$ cat src/rtl/sum_window_acc.sv
// Windowed accumulator: sums WINDOW upstream samples and presents the total through a valid/ready output stage.
// Optional macro SUM_WINDOW_ACC_SAT_EN: clamp the accumulator on overflow instead of wrapping.
module sum_window_acc #(
  parameter int WINDOW = 4,
  parameter int ACC_W  = 7
) (
  input  logic             tb_clk,
  input  logic             tb_rst,
  input  logic [4:0]       sum_in,
  input  logic             sum_valid,
  output logic             sum_ready,
  output logic [ACC_W-1:0] acc_out,
  output logic             acc_valid,
  input  logic             acc_ready,
  output logic             ovf,
  output logic [1:0]       dbg_state
);

  // Handshake rule for both ports: a transfer happens on a rising edge exactly
  // when valid && ready are both high; neither side may depend on the transfer
  // of the same cycle.
  typedef enum logic [1:0] {
    IDLE  = 2'd0,
    ACCUM = 2'd1,
    HOLD  = 2'd2
  } state_t;

  localparam logic [ACC_W-1:0] ACC_MAX = '1;
  localparam logic [7:0]       WIN     = 8'(WINDOW);

  state_t           state_q, state_d;
  logic [ACC_W-1:0] acc_q, acc_d;
  logic [7:0]       cnt_q, cnt_d;
  logic             ovf_q, ovf_d;
  logic             valid_q, valid_d;

  logic [ACC_W:0]   sum_ext;
  logic             carry;
  logic [ACC_W-1:0] acc_add;
  logic             xfer_in;
  logic             xfer_out;

  assign sum_ready = (state_q != HOLD);
  assign xfer_in   = sum_valid && sum_ready;
  assign xfer_out  = valid_q && acc_ready;

  // One extra bit so the carry out of the accumulator is visible.
  assign sum_ext = {1'b0, acc_q} + (ACC_W+1)'(sum_in);
  assign carry   = sum_ext[ACC_W];

`ifdef SUM_WINDOW_ACC_SAT_EN
  // Once the window has overflowed it stays pinned at the maximum.
  assign acc_add = (carry || ovf_q) ? ACC_MAX : sum_ext[ACC_W-1:0];
`else
  assign acc_add = sum_ext[ACC_W-1:0];
`endif

  always_ff @(posedge tb_clk or posedge tb_rst) begin
    if (tb_rst) begin
      state_q <= IDLE;
      acc_q   <= '0;
      cnt_q   <= '0;
      ovf_q   <= 1'b0;
      valid_q <= 1'b0;
    end else begin
      state_q <= state_d;
      acc_q   <= acc_d;
      cnt_q   <= cnt_d;
      ovf_q   <= ovf_d;
      valid_q <= valid_d;
    end
  end

  always_comb begin
    state_d = state_q;
    acc_d   = acc_q;
    cnt_d   = cnt_q;
    ovf_d   = ovf_q;
    valid_d = valid_q;
    case (state_q)
      IDLE: begin
        if (xfer_in) begin
          acc_d = ACC_W'(sum_in);
          cnt_d = 8'd1;
          ovf_d = 1'b0;
          if (WIN == 8'd1) begin
            state_d = HOLD;
            valid_d = 1'b1;
          end else begin
            state_d = ACCUM;
          end
        end
      end
      ACCUM: begin
        if (xfer_in) begin
          acc_d = acc_add;
          cnt_d = cnt_q + 8'd1;
          ovf_d = ovf_q | carry;
          if (cnt_q + 8'd1 == WIN) begin
            state_d = HOLD;
            valid_d = 1'b1;
          end
        end
      end
      HOLD: begin
        // Result is frozen until the consumer takes it; then start clean.
        if (xfer_out) begin
          state_d = IDLE;
          acc_d   = '0;
          cnt_d   = '0;
          ovf_d   = 1'b0;
          valid_d = 1'b0;
        end
      end
      default: begin
        state_d = IDLE;
        acc_d   = '0;
        cnt_d   = '0;
        ovf_d   = 1'b0;
        valid_d = 1'b0;
      end
    endcase
  end

  assign acc_out   = acc_q;
  assign acc_valid = valid_q;
  assign ovf       = ovf_q;
  assign dbg_state = state_q;

endmodule

$ cat config.mk
export PLATFORM = asap7
export DESIGN_NAME = sum_window_acc
export DESIGN_NICKNAME = d
export VERILOG_FILES = /design/src/rtl/sum_window_acc.sv
export SDC_FILE = /design/constraint.sdc
export NUM_CORES = 1
export LEC_CHECK = 0
export ABC_CLOCK_PERIOD_IN_PS = 524
export BUFFER_PORTS_ARGS = -buffer_cell BUFx2_ASAP7_75t_R
export CORE_MARGIN = 1.5
export CORE_UTILIZATION = 25
export CORNER = WC
export CTS_CLUSTER_SIZE = 25
export DETAILED_ROUTE_END_ITERATION = 12
export GPL_ROUTABILITY_DRIVEN = 0
export PLACE_DENSITY = 0.43
export SLEW_MARGIN = 30
export SYNTH_ARGS = -nofsm -noshare
export SYNTH_HDL_FRONTEND = slang
export SYNTH_SLANG_ARGS = --single-unit
$ cat constraint.sdc
# times in ps, capacitances in fF
create_clock -name tb_clk -period 524 [get_ports tb_clk]
set_input_delay 26.2 -clock tb_clk [delete_from_list [all_inputs] [get_ports tb_clk]]
set_output_delay 26.2 -clock tb_clk [all_outputs]
set_load 5 [all_outputs]
==> qor.yml, run 1 <==
status:
  outcome: "finished, final reports clean"
grt:
  use_m3: 0.0713
  grt.m2_usage: 0.101
  grt.busiest_layer: "M2"
  grt_pass1_vias: 1498
  grt_max_degree: 20
  gr-total-overflow: 0
  grt_pass1_wl_um: 765
  grtUsagem4: 0.0131
  track_usage: 0.0400
worst_setup_path:
  cp_top_family: "simple AND/OR/NAND/NOR gates"
  cp.arrival_ps: 475
  critPathKind: "register to register"
  cp_max_fo: 4
  worstSetupEndpointType: "register"
  worst-path-buf-inv: 1
  cp_cell_sequence: "INVx1 -> AND2x2 -> FAx1 -> MAJx2 -> OAI21x1 -> AND5x1 -> OR4x1"
  critPathLaunchType: "register"
  cp_slowest_stage_delay_ps: 109
  crit_required_ps: 573
  slowest_stage: "DFFASRHQNx1"
power:
  ir_drop_mv: 1.52
  p_int_mw: 0.114
  p_clk_frac: 0.087
  p_sw_frac: 0.434
  power_frac_comb: 0.561
  p_sw_mw: 0.0873
  finalPower_mw: 0.201
  p_leak_nw: 230
  power_density_nw_per_um2: 8030
  p_seq_frac: 0.352
finish:
  nNetsFinal: 212
  drive_above_1_share: 0.363
  area_delta_synth_final_pct: 19.9
  antenna_cells: 0
  stdcell_area_um2: 25.0
  num-fill-cells: 406
floorplanning:
  die_y_um: 12.1
  die_width_um: 12.1
  start_util: 0.257
  core_area_um2: 81.3
  die_area_um2: 147
  fp-row-count: 33
  ioPinCount: 21
place:
  io_buffers: 20
  dp_hpwl_um: 355
  placed_area_um2: 24.5
synthesis:
  synth_area_um2: 20.9
  ys_warn_count: 1
  ys_top_cells_by_count: "20 x AO21x1, 19 x DFFASRHQNx1, 15 x INVx1"
  synthTopCellsByArea: "DFFASRHQNx1 34%, AO21x1 8.4%, OA21x2 5.9%, AND4x1 4.9%, OAI21x1 4.5%"
  synth_cell_type_count: 37
  async_reset_ff_frac: 1.00
  ys_seq_area_frac: 0.345
  synth.top_cell.area_share: 0.345
  ys.flop_type: "DFFASRHQNx1"
  ys_seq_elements: 19
  synth_most_common_cell: "AO21x1"
  syn_inst: 161
  syn_area_per_cell_um2: 0.130
  yosysTopAreaCell: "DFFASRHQNx1"
clock_network:
  clock_latency_ps: 71
  path_clk_slew_ps: 53
  htreeDepth: 1
  clkSinkCount: 19
  cts_made_buffers: 3
  cts_tree: "built"
  cts_max_path_buffers: 2
  root_buffer: "BUFx2"
drt:
  wl_um: 474
  dr.pass1.iters: 2
  avgViaCountPerCell: 6.23
  drtIter0Drc: 38
  postRouteAntennaNets: 0
  avgRoutedWirePerCell_um: 1.78
  drc: 0
  dr_total_vias: 1664
timing:
  drv_slew: 0
  finalHoldViolations: 0
  worst_pin_slew_ps: 158
  final.setup.tns_ps: 0
  rsz0062_at_grt: "false"
  finalCritPeriodShare: 0.814
  whs_ps: 10.5
  relSlewSlack: 0.505
  setup_viol: 0
  fin_crit_ps: 427
  skew_ps: 7.98
  fmax_mhz: 2340
min_path:
  hold_class: "input pin to register"
flow_run:
  cap_viol_max_count: 0
-- area by class of cell --
class | instances | area, um^2 | area share
Timing Repair Buffer | 27 | 1.97 | 0.0786
Tap cell | 66 | 1.92 | 0.0768
Inverter | 23 | 1.24 | 0.0495
Tie cell | 19 | 0.831 | 0.0332
Multi-Input combinational cell | 109 | 11.6 | 0.463
Sequential cell | 19 | 7.20 | 0.288
Clock buffer | 4 | 0.292 | 0.0116
-- final timing paths --
path                                        start                  endpoint  slack [ps]  cells after the start
min in group asynchronous                  tb_rst      cnt_q[7]$_DFFE_PP0P_          24                      4
max reg2reg                acc_out[0]$_DFFE_PP0P_    acc_out[4]$_DFFE_PP0P_          97                      7
min reg2reg                  cnt_q[5]$_DFFE_PP0P_      cnt_q[5]$_DFFE_PP0P_          91                      1
max                        acc_out[0]$_DFFE_PP0P_    acc_out[4]$_DFFE_PP0P_          97                      7
max in group asynchronous                  tb_rst  dbg_state[1]$_DFFE_PP0P_         456                      4
min                                     sum_in[0]    acc_out[0]$_DFFE_PP0P_          11                      3
-- kinds of logic (layout without fill, tap and decap cells) --
group,count (synthesis),in the layout,share of synthesized area
simple gates,49,49,0.234
fa+ha+maj,2,2,0.0161
other cells,1,19,0.00209
compound gates,57,57,0.297
buf+inv,32,54,0.0984
flops,19,19,0.345
xor+xnor,1,1,0.00768
-- layout by cell type, fill, tap and decap left out, types with 6 or more instances in the layout --
| master | n |
|---|---|
| OA211x2 | 6 |
| NAND2x1 | 7 |
| INVx1 | 15 |
| DFFASRHQNx1 | 19 |
| BUFx2 | 31 |
| OA21x2 | 12 |
| OAI21x1 | 8 |
| AO21x1 | 20 |
| TIEHIx1 | 19 |
| OR4x1 | 6 |
| AND4x1 | 10 |
-- timing repair --
| action | CTS | global route |
|---|---|---|
| endpoints found under the setup margin | 0 | 0 |
| resized for setup | 0 | 0 |
| endpoints found under the hold margin | 7 | 0 |
| hold buffers | 4 | 0 |
| setup buffers | 0 | 0 |
-- worst reg2reg max path: cells and delay by family, from the launching register on --
kind            cells  stage delay, ps
fa+ha+maj           2             107
simple gates        3             129
flops               1             109
buf+inv             1              32
compound gates      1              30
-- state kept, by name, indices dropped and copies added, names as in the netlist --
signal / count
acc_valid: 1
ovf: 1
cnt_q: 8
dbg_state: 2
acc_out: 7
-- power groups by stage --
| stage | combinational (mW) | clock (mW) | sequential [mW] |
|---|---|---|---|
| final | 0.113 | 0.0175 | 0.0708 |
| after global routing | 0.120 | 0.0191 | 0.0725 |
| after CTS | 0.114 | 0.0181 | 0.0710 |
| after detailed placement | 0.113 | 0 | 0.0721 |
| after global placement | 0.114 | 0 | 0.0723 |
| after floorplan | 0.0996 | 0 | 0.0693 |
-- routing by layer --
metal,routed length (um),up-vias
M7,0,-
M6,0,0
M5,13,0
M4,31,14
M3,209,75
M2,219,938
M1,-,637
-- metrics by stage --
stage / setup slack, ps / utilization / std cells
after floorplan: 80.6 / - / 179
after global placement: 96.3 / 0.301 / 259
after detailed placement: 98.0 / 0.301 / 259
after CTS: 95.9 / 0.308 / 267
after global routing: 74.1 / 0.308 / 267
final: 97.4 / 0.308 / 267
Note: power is estimated with default switching activity, not from simulation.
==> run 2, diff against run 1 <==
--- a/config.mk
+++ b/config.mk
@@ -5,7 +5,8 @@
 export SDC_FILE = /design/constraint.sdc
 export NUM_CORES = 1
 export LEC_CHECK = 0
-export ABC_CLOCK_PERIOD_IN_PS = 524
+export ABC_AREA = 1
+export ABC_CLOCK_PERIOD_IN_PS = 435
 export BUFFER_PORTS_ARGS = -buffer_cell BUFx2_ASAP7_75t_R
 export CORE_MARGIN = 1.5
 export CORE_UTILIZATION = 25
==> constraint.sdc (replaced) <==
# times in ps, capacitances in fF
create_clock -name tb_clk -period 435 [get_ports tb_clk]
set_input_delay 21.75 -clock tb_clk [delete_from_list [all_inputs] [get_ports tb_clk]]
set_output_delay 21.75 -clock tb_clk [all_outputs]
set_load 5 [all_outputs]
==> run 2 against run 1 <==
Compared with the run above:
- utilization is 0.97 points higher
- clock power is 53% higher
- worst hold slack worse by 3.5 ps
- fmax is 5.4% higher
- die area is 2.4% lower
- clock skew is 1.9 ps lower
- critical path type unchanged
- sequential power is 4.9% higher
- synthesized cell count is 0.62% lower
- synthesized area is 3.1% lower
==> qor.yml, run 2 <==
worst_setup_path:
  critPathLaunchType: "register"
  critPathKind: "register to register"
  crit_required_ps: 480
  r2r_slack_ps: 30
  cp.arrival_ps: 450
  worstSetupEndpointType: "register"
  cp_max_fo: 15
clock_network:
  postCtsSetupBuffers: 0
  cts_tree: "built"
  root_buffer: "BUFx2"
  cts_max_path_buffers: 2
  cts_made_buffers: 3
  htreeDepth: 1
  post_cts_resized: 0
  clkSinkCount: 19
  path_clk_slew_ps: 56
  clock_latency_ps: 70
  ctsHoldBuffers: 2
floorplanning:
  die_width_um: 12.0
  die_y_um: 12.0
  fp-row-count: 32
  die_area_um2: 144
  start_util: 0.261
  core_area_um2: 77.4
  ioPinCount: 21
power:
  p_sw_frac: 0.490
  p_seq_frac: 0.276
  p_clk_frac: 0.100
  p_int_mw: 0.137
  power_frac_comb: 0.624
  p_sw_mw: 0.132
  p_leak_nw: 220
  ir_drop_mv: 2.22
  power_density_nw_per_um2: 10900
drt:
  m3_length_um: 171
  wirelength_m2_um: 190
  drc: 0
  dr_wl_m4_um: 27
  dr.pass1.iters: 2
  wl_um: 404
  drtIter0Drc: 20
  dr_total_vias: 1422
  postRouteAntennaNets: 0
  avgRoutedWirePerCell_um: 1.51
  avgViaCountPerCell: 5.33
timing:
  relSlewSlack: 0.437
  setup_viol: 0
  whs_ps: 7.01
  fin_crit_ps: 405
  finalCritPeriodShare: 0.931
  skew_ps: 6.04
  worst_pin_slew_ps: 180
  drv_slew: 0
  rsz0062_at_grt: "false"
  fmax_mhz: 2470
  final.setup.tns_ps: 0
  finalHoldViolations: 0
synthesis:
  synth_most_common_cell: "INVx1"
  synth.top_cell.area_share: 0.356
  synth_area_um2: 20.2
  async_reset_ff_frac: 1.00
  syn_inst: 160
  ys_seq_elements: 19
  synthTopCellsByArea: "DFFASRHQNx1 36%, NAND2x1 7.8%, OAI21x1 7.5%, INVx1 6.3%, AOI21x1 4.0%"
  ys_seq_area_frac: 0.356
  syn_area_per_cell_um2: 0.126
  yosysTopAreaCell: "DFFASRHQNx1"
  ys_top_cells_by_count: "29 x INVx1, 19 x DFFASRHQNx1, 18 x NAND2x1"
  ys.flop_type: "DFFASRHQNx1"
  ys_warn_count: 1
  synth_cell_type_count: 33
grt:
  track_usage: 0.0353
  grt_pass1_wl_um: 664
  grt_max_degree: 16
  grt_pass1_vias: 1323
  gr-total-overflow: 0
finish:
  fin_util: 0.318
  final_common_cell: "BUFx2"
  nNetsFinal: 214
  largest_reg_flops: 8
  antenna_cells: 0
  top_register: "cnt_q"
  drive_above_1_share: 0.315
  layout_common_cells: "30 x BUFx2, 29 x INVx1, 19 x DFFASRHQNx1, 19 x TIEHIx1, 18 x NAND2x1"
  area_delta_synth_final_pct: 21.6
status:
  outcome: "finished, final reports clean"
place:
  io_buffers: 20
  dp_hpwl_um: 328
flow_run:
  cap_viol_max_count: 0
min_path:
  hold_class: "input pin to register"
-- run 2: worst max-delay path, cell delays in order, from the launching register on --
cell	delay (ps)
DFFASRHQNx1	127
INVx4	28
NAND2x2	17
AO21x2	48
AND2x4	52
INVx3	41
AO21x1	33
OA21x2	31
-- run 2: worst paths after layout --
check,from,end,depth (start not counted)
setup / recovery,dbg_state[1]$_DFFE_PP0P_,cnt_q[4]$_DFFE_PP0P_,7
hold / removal,sum_in[0],acc_out[0]$_DFFE_PP0P_,3
hold reg to reg,acc_valid$_DFFE_PP0P_,acc_valid$_DFFE_PP0P_,1
setup reg to reg,dbg_state[1]$_DFFE_PP0P_,cnt_q[4]$_DFFE_PP0P_,7
min in group asynchronous,tb_rst,cnt_q[5]$_DFFE_PP0P_,3
max in group asynchronous,tb_rst,acc_out[0]$_DFFE_PP0P_,4
-- run 2: per-stage QoR --
step | worst slack [ps] | std cells | power, mW | instance area, um^2
finish | 30.2 | 267 | 0.269 | 24.6
global route | 19.5 | 267 | 0.282 | 24.6
CTS | 30.3 | 267 | 0.272 | 24.6
detailed placement | 38.5 | 261 | 0.245 | 24.0
global placement | 44.6 | 261 | 0.246 | 24.0
floorplan | 27.1 | 178 | 0.219 | 21.0
-- run 2: cell families after synthesis --
kind of cell | Yosys count | synth area share
AND/OR/NAND/NOR | 51 | 0.248
AO/OA/AOI/OAI | 45 | 0.249
buffers and inverters | 40 | 0.112
flip-flops | 19 | 0.356
XOR/XNOR | 2 | 0.0159
adder cells (fa/ha/maj) | 2 | 0.0166
other | 1 | 0.00216
-- run 2: layout make-up --
cell class / instances / area (um^2)
Fill cell: 386 / 52.8
Tie cell: 19 / 0.831
Inverter: 34 / 1.60
Multi-Input combinational cell: 100 / 10.7
Tap cell: 64 / 1.87
Clock buffer: 4 / 0.423
Timing Repair Buffer: 27 / 1.97
Sequential cell: 19 / 7.20
-- run 2: per-layer routing --
metal / up-vias / track usage / part of all wire
M1: 569 / - / -
M2: 781 / 0.0876 / 0.47
M3: 63 / 0.0618 / 0.42
M4: 9 / 0.0116 / 0.067
M5: 0 / 0.0119 / 0.035
M6: 0 / 0 / 0
M7: - / 0 / 0
-- run 2: power by group through the flow --
stage	logic, mW	clock network, mW	registers [mW]
after floorplan	0.148	0	0.0711
after global placement	0.171	0	0.0756
after detailed placement	0.169	0	0.0756
after CTS	0.170	0.0272	0.0745
after global routing	0.179	0.0282	0.0756
final	0.168	0.0268	0.0743
==> run 3, diff against run 2 <==
--- a/config.mk
+++ b/config.mk
@@ -9,12 +9,12 @@
 export ABC_CLOCK_PERIOD_IN_PS = 435
 export BUFFER_PORTS_ARGS = -buffer_cell BUFx2_ASAP7_75t_R
 export CORE_MARGIN = 1.5
-export CORE_UTILIZATION = 25
+export CORE_UTILIZATION = 50
 export CORNER = WC
 export CTS_CLUSTER_SIZE = 25
 export DETAILED_ROUTE_END_ITERATION = 12
 export GPL_ROUTABILITY_DRIVEN = 0
-export PLACE_DENSITY = 0.43
+export PLACE_DENSITY = 0.72
 export SLEW_MARGIN = 30
 export SYNTH_ARGS = -nofsm -noshare
 export SYNTH_HDL_FRONTEND = slang
==> run 3 against run 2 <==
Compared with the run above:
- cell count is 7.1% lower
- clock-buffer cell count unchanged
- via count is 2.0% lower
- routed wire length decreased by 12%
- sequential share of layout area rose by 0.71 points
- combinational power barely moved
- sequential cell count is the same
- register-to-register slack improved by 5 ps
==> qor.yml, run 3 (synthesis gave the netlist of run 2 again) <==
timing:
  finalCritPeriodShare: 0.919
  setup_viol: 0
  finalHoldViolations: 0
  skew_ps: 6.55
  worst_pin_slew_ps: 127
  final.setup.tns_ps: 0
  fin_crit_ps: 400
  fmax_mhz: 2500
  relSlewSlack: 0.604
  drv_slew: 0
  rsz0062_at_grt: "false"
power:
  p_sw_frac: 0.490
  power_density_nw_per_um2: 11100
  p_leak_nw: 220
  p_clk_frac: 0.097
  p_seq_frac: 0.277
  ir_drop_mv: 2.67
  power_frac_comb: 0.625
  finalPower_mw: 0.267
  p_sw_mw: 0.131
  p_int_mw: 0.136
worst_setup_path:
  critPathLaunchType: "register"
  r2r-end: "cnt_q[4]$_DFFE_PP0P_"
  rr_startpoint: "dbg_state[1]$_DFFE_PP0P_"
  worstSetupEndpointType: "register"
  reg2regPathDepth: 7
  crit_required_ps: 479
  cp.arrival_ps: 444
  crit_start: "dbg_state[1]$_DFFE_PP0P_"
  r2r_slack_ps: 35
  critPathCapture: "cnt_q[4]$_DFFE_PP0P_"
  cp_max_fo: 15
  critPathKind: "register to register"
floorplanning:
  ioPinCount: 21
  die_width_um: 9.36
  core_area_um2: 39.2
  die_area_um2: 87.6
  fp-row-count: 23
  die_y_um: 9.36
  start_util: 0.516
clock_network:
  clkSinkCount: 19
  postCtsSetupBuffers: 0
  root_buffer: "BUFx2"
  cts_made_buffers: 3
  cts_tree: "built"
  post_cts_resized: 0
  clock_latency_ps: 69
  ctsHoldBuffers: 3
  path_clk_slew_ps: 52
  cts_max_path_buffers: 2
  htreeDepth: 1
drt:
  dr_total_vias: 1394
  dr.pass1.iters: 4
  avgViaCountPerCell: 5.62
  m3_length_um: 172
  drtIter0Drc: 28
  wirelength_m2_um: 144
  wl_um: 356
  drc: 0
  postRouteAntennaNets: 0
  avgRoutedWirePerCell_um: 1.44
  dr_wl_m4_um: 29
grt:
  grt_max_degree: 20
  grt_pass1_wl_um: 599
  track_usage: 0.0529
  grt_pass1_vias: 1335
  gr-total-overflow: 0
finish:
  final_common_cell: "BUFx2"
  final_cells: 248
  largest_reg_flops: 8
  drive_above_1_share: 0.317
  top_register: "cnt_q"
  area_delta_synth_final_pct: 18.7
  num-fill-cells: 218
  multi_input_area_um2: 10.7
  antenna_cells: 0
  final-seq-area_um2: 7.20
  nNetsFinal: 213
  layout_common_cells: "29 x BUFx2, 28 x INVx1, 19 x DFFASRHQNx1, 19 x TIEHIx1, 18 x NAND2x1"
flow_run:
  cap_viol_max_count: 0
status:
  outcome: "finished, final reports clean"
place:
  dp_hpwl_um: 291
  dp.cells: 241
  io_buffers: 20
min_path:
  hold_class: "input pin to register"
-- run 3: how the worst min path moves through the flow --
stage / startpoint / endpoint / slack [ps] / cells past startpoint
2_1_floorplan: acc_ready / dbg_state[1]$_DFFE_PP0P_ / 46 / 2
3_3_place_gp: acc_ready / dbg_state[1]$_DFFE_PP0P_ / 70 / 3
5_1_grt: acc_ready / dbg_state[1]$_DFFE_PP0P_ / 8 / 4
6_report: acc_ready / dbg_state[1]$_DFFE_PP0P_ / 9 / 4
4_1_cts: acc_ready / dbg_state[1]$_DFFE_PP0P_ / 9 / 4
3_5_place_dp: tb_rst / acc_out[6]$_DFFE_PP0P_ / 62 / 2
-- run 3: critical path, cell delays in order, from the launching register on --
cell	delay, ps
DFFASRHQNx1	126
INVx4	28
NAND2x2	16
AO21x2	46
AND2x4	51
INVx3	41
AO21x1	33
OA21x2	32
-- run 3: routing by layer --
| layer | GRT usage | up-vias | share of wire |
|---|---|---|---|
| M7 | 0 | - | 0 |
| M2 | 0.119 | 760 | 0.40 |
| M3 | 0.103 | 57 | 0.48 |
| M4 | 0.0182 | 11 | 0.081 |
| M5 | 0.0179 | 0 | 0.025 |
| M6 | 0 | 0 | 0 |
| M1 | - | 566 | - |
-- run 3: power by group through the flow --
stage,Clock (mW),Sequential [mW],Combinational [mW]
4_1_cts,0.0262,0.0742,0.169
3_3_place_gp,0,0.0750,0.165
2_1_floorplan,0,0.0711,0.148
5_1_grt,0.0275,0.0755,0.176
3_5_place_dp,0,0.0753,0.168
6_report,0.0261,0.0741,0.167
-- run 3: area by class of cell --
cell class                 count  area share
multi-input combinational    100       0.446
sequential                    19       0.300
timing repair buffer          26      0.0789
inverter                      34      0.0674
tap                           46      0.0558
tie                           19      0.0346
clock buffer                   4      0.0176
-- run 3: metrics by stage --
step	util	hold WS, ps	setup WS, ps	instance area (um^2)
finish	0.612	9.20	35.1	24.0
global route	0.612	7.71	21.9	24.0
CTS	0.612	9.25	36.5	24.0
detailed placement	0.596	61.9	42.5	23.4
global placement	0.596	70.2	48.3	23.4
floorplan	-	46.5	27.1	21.0
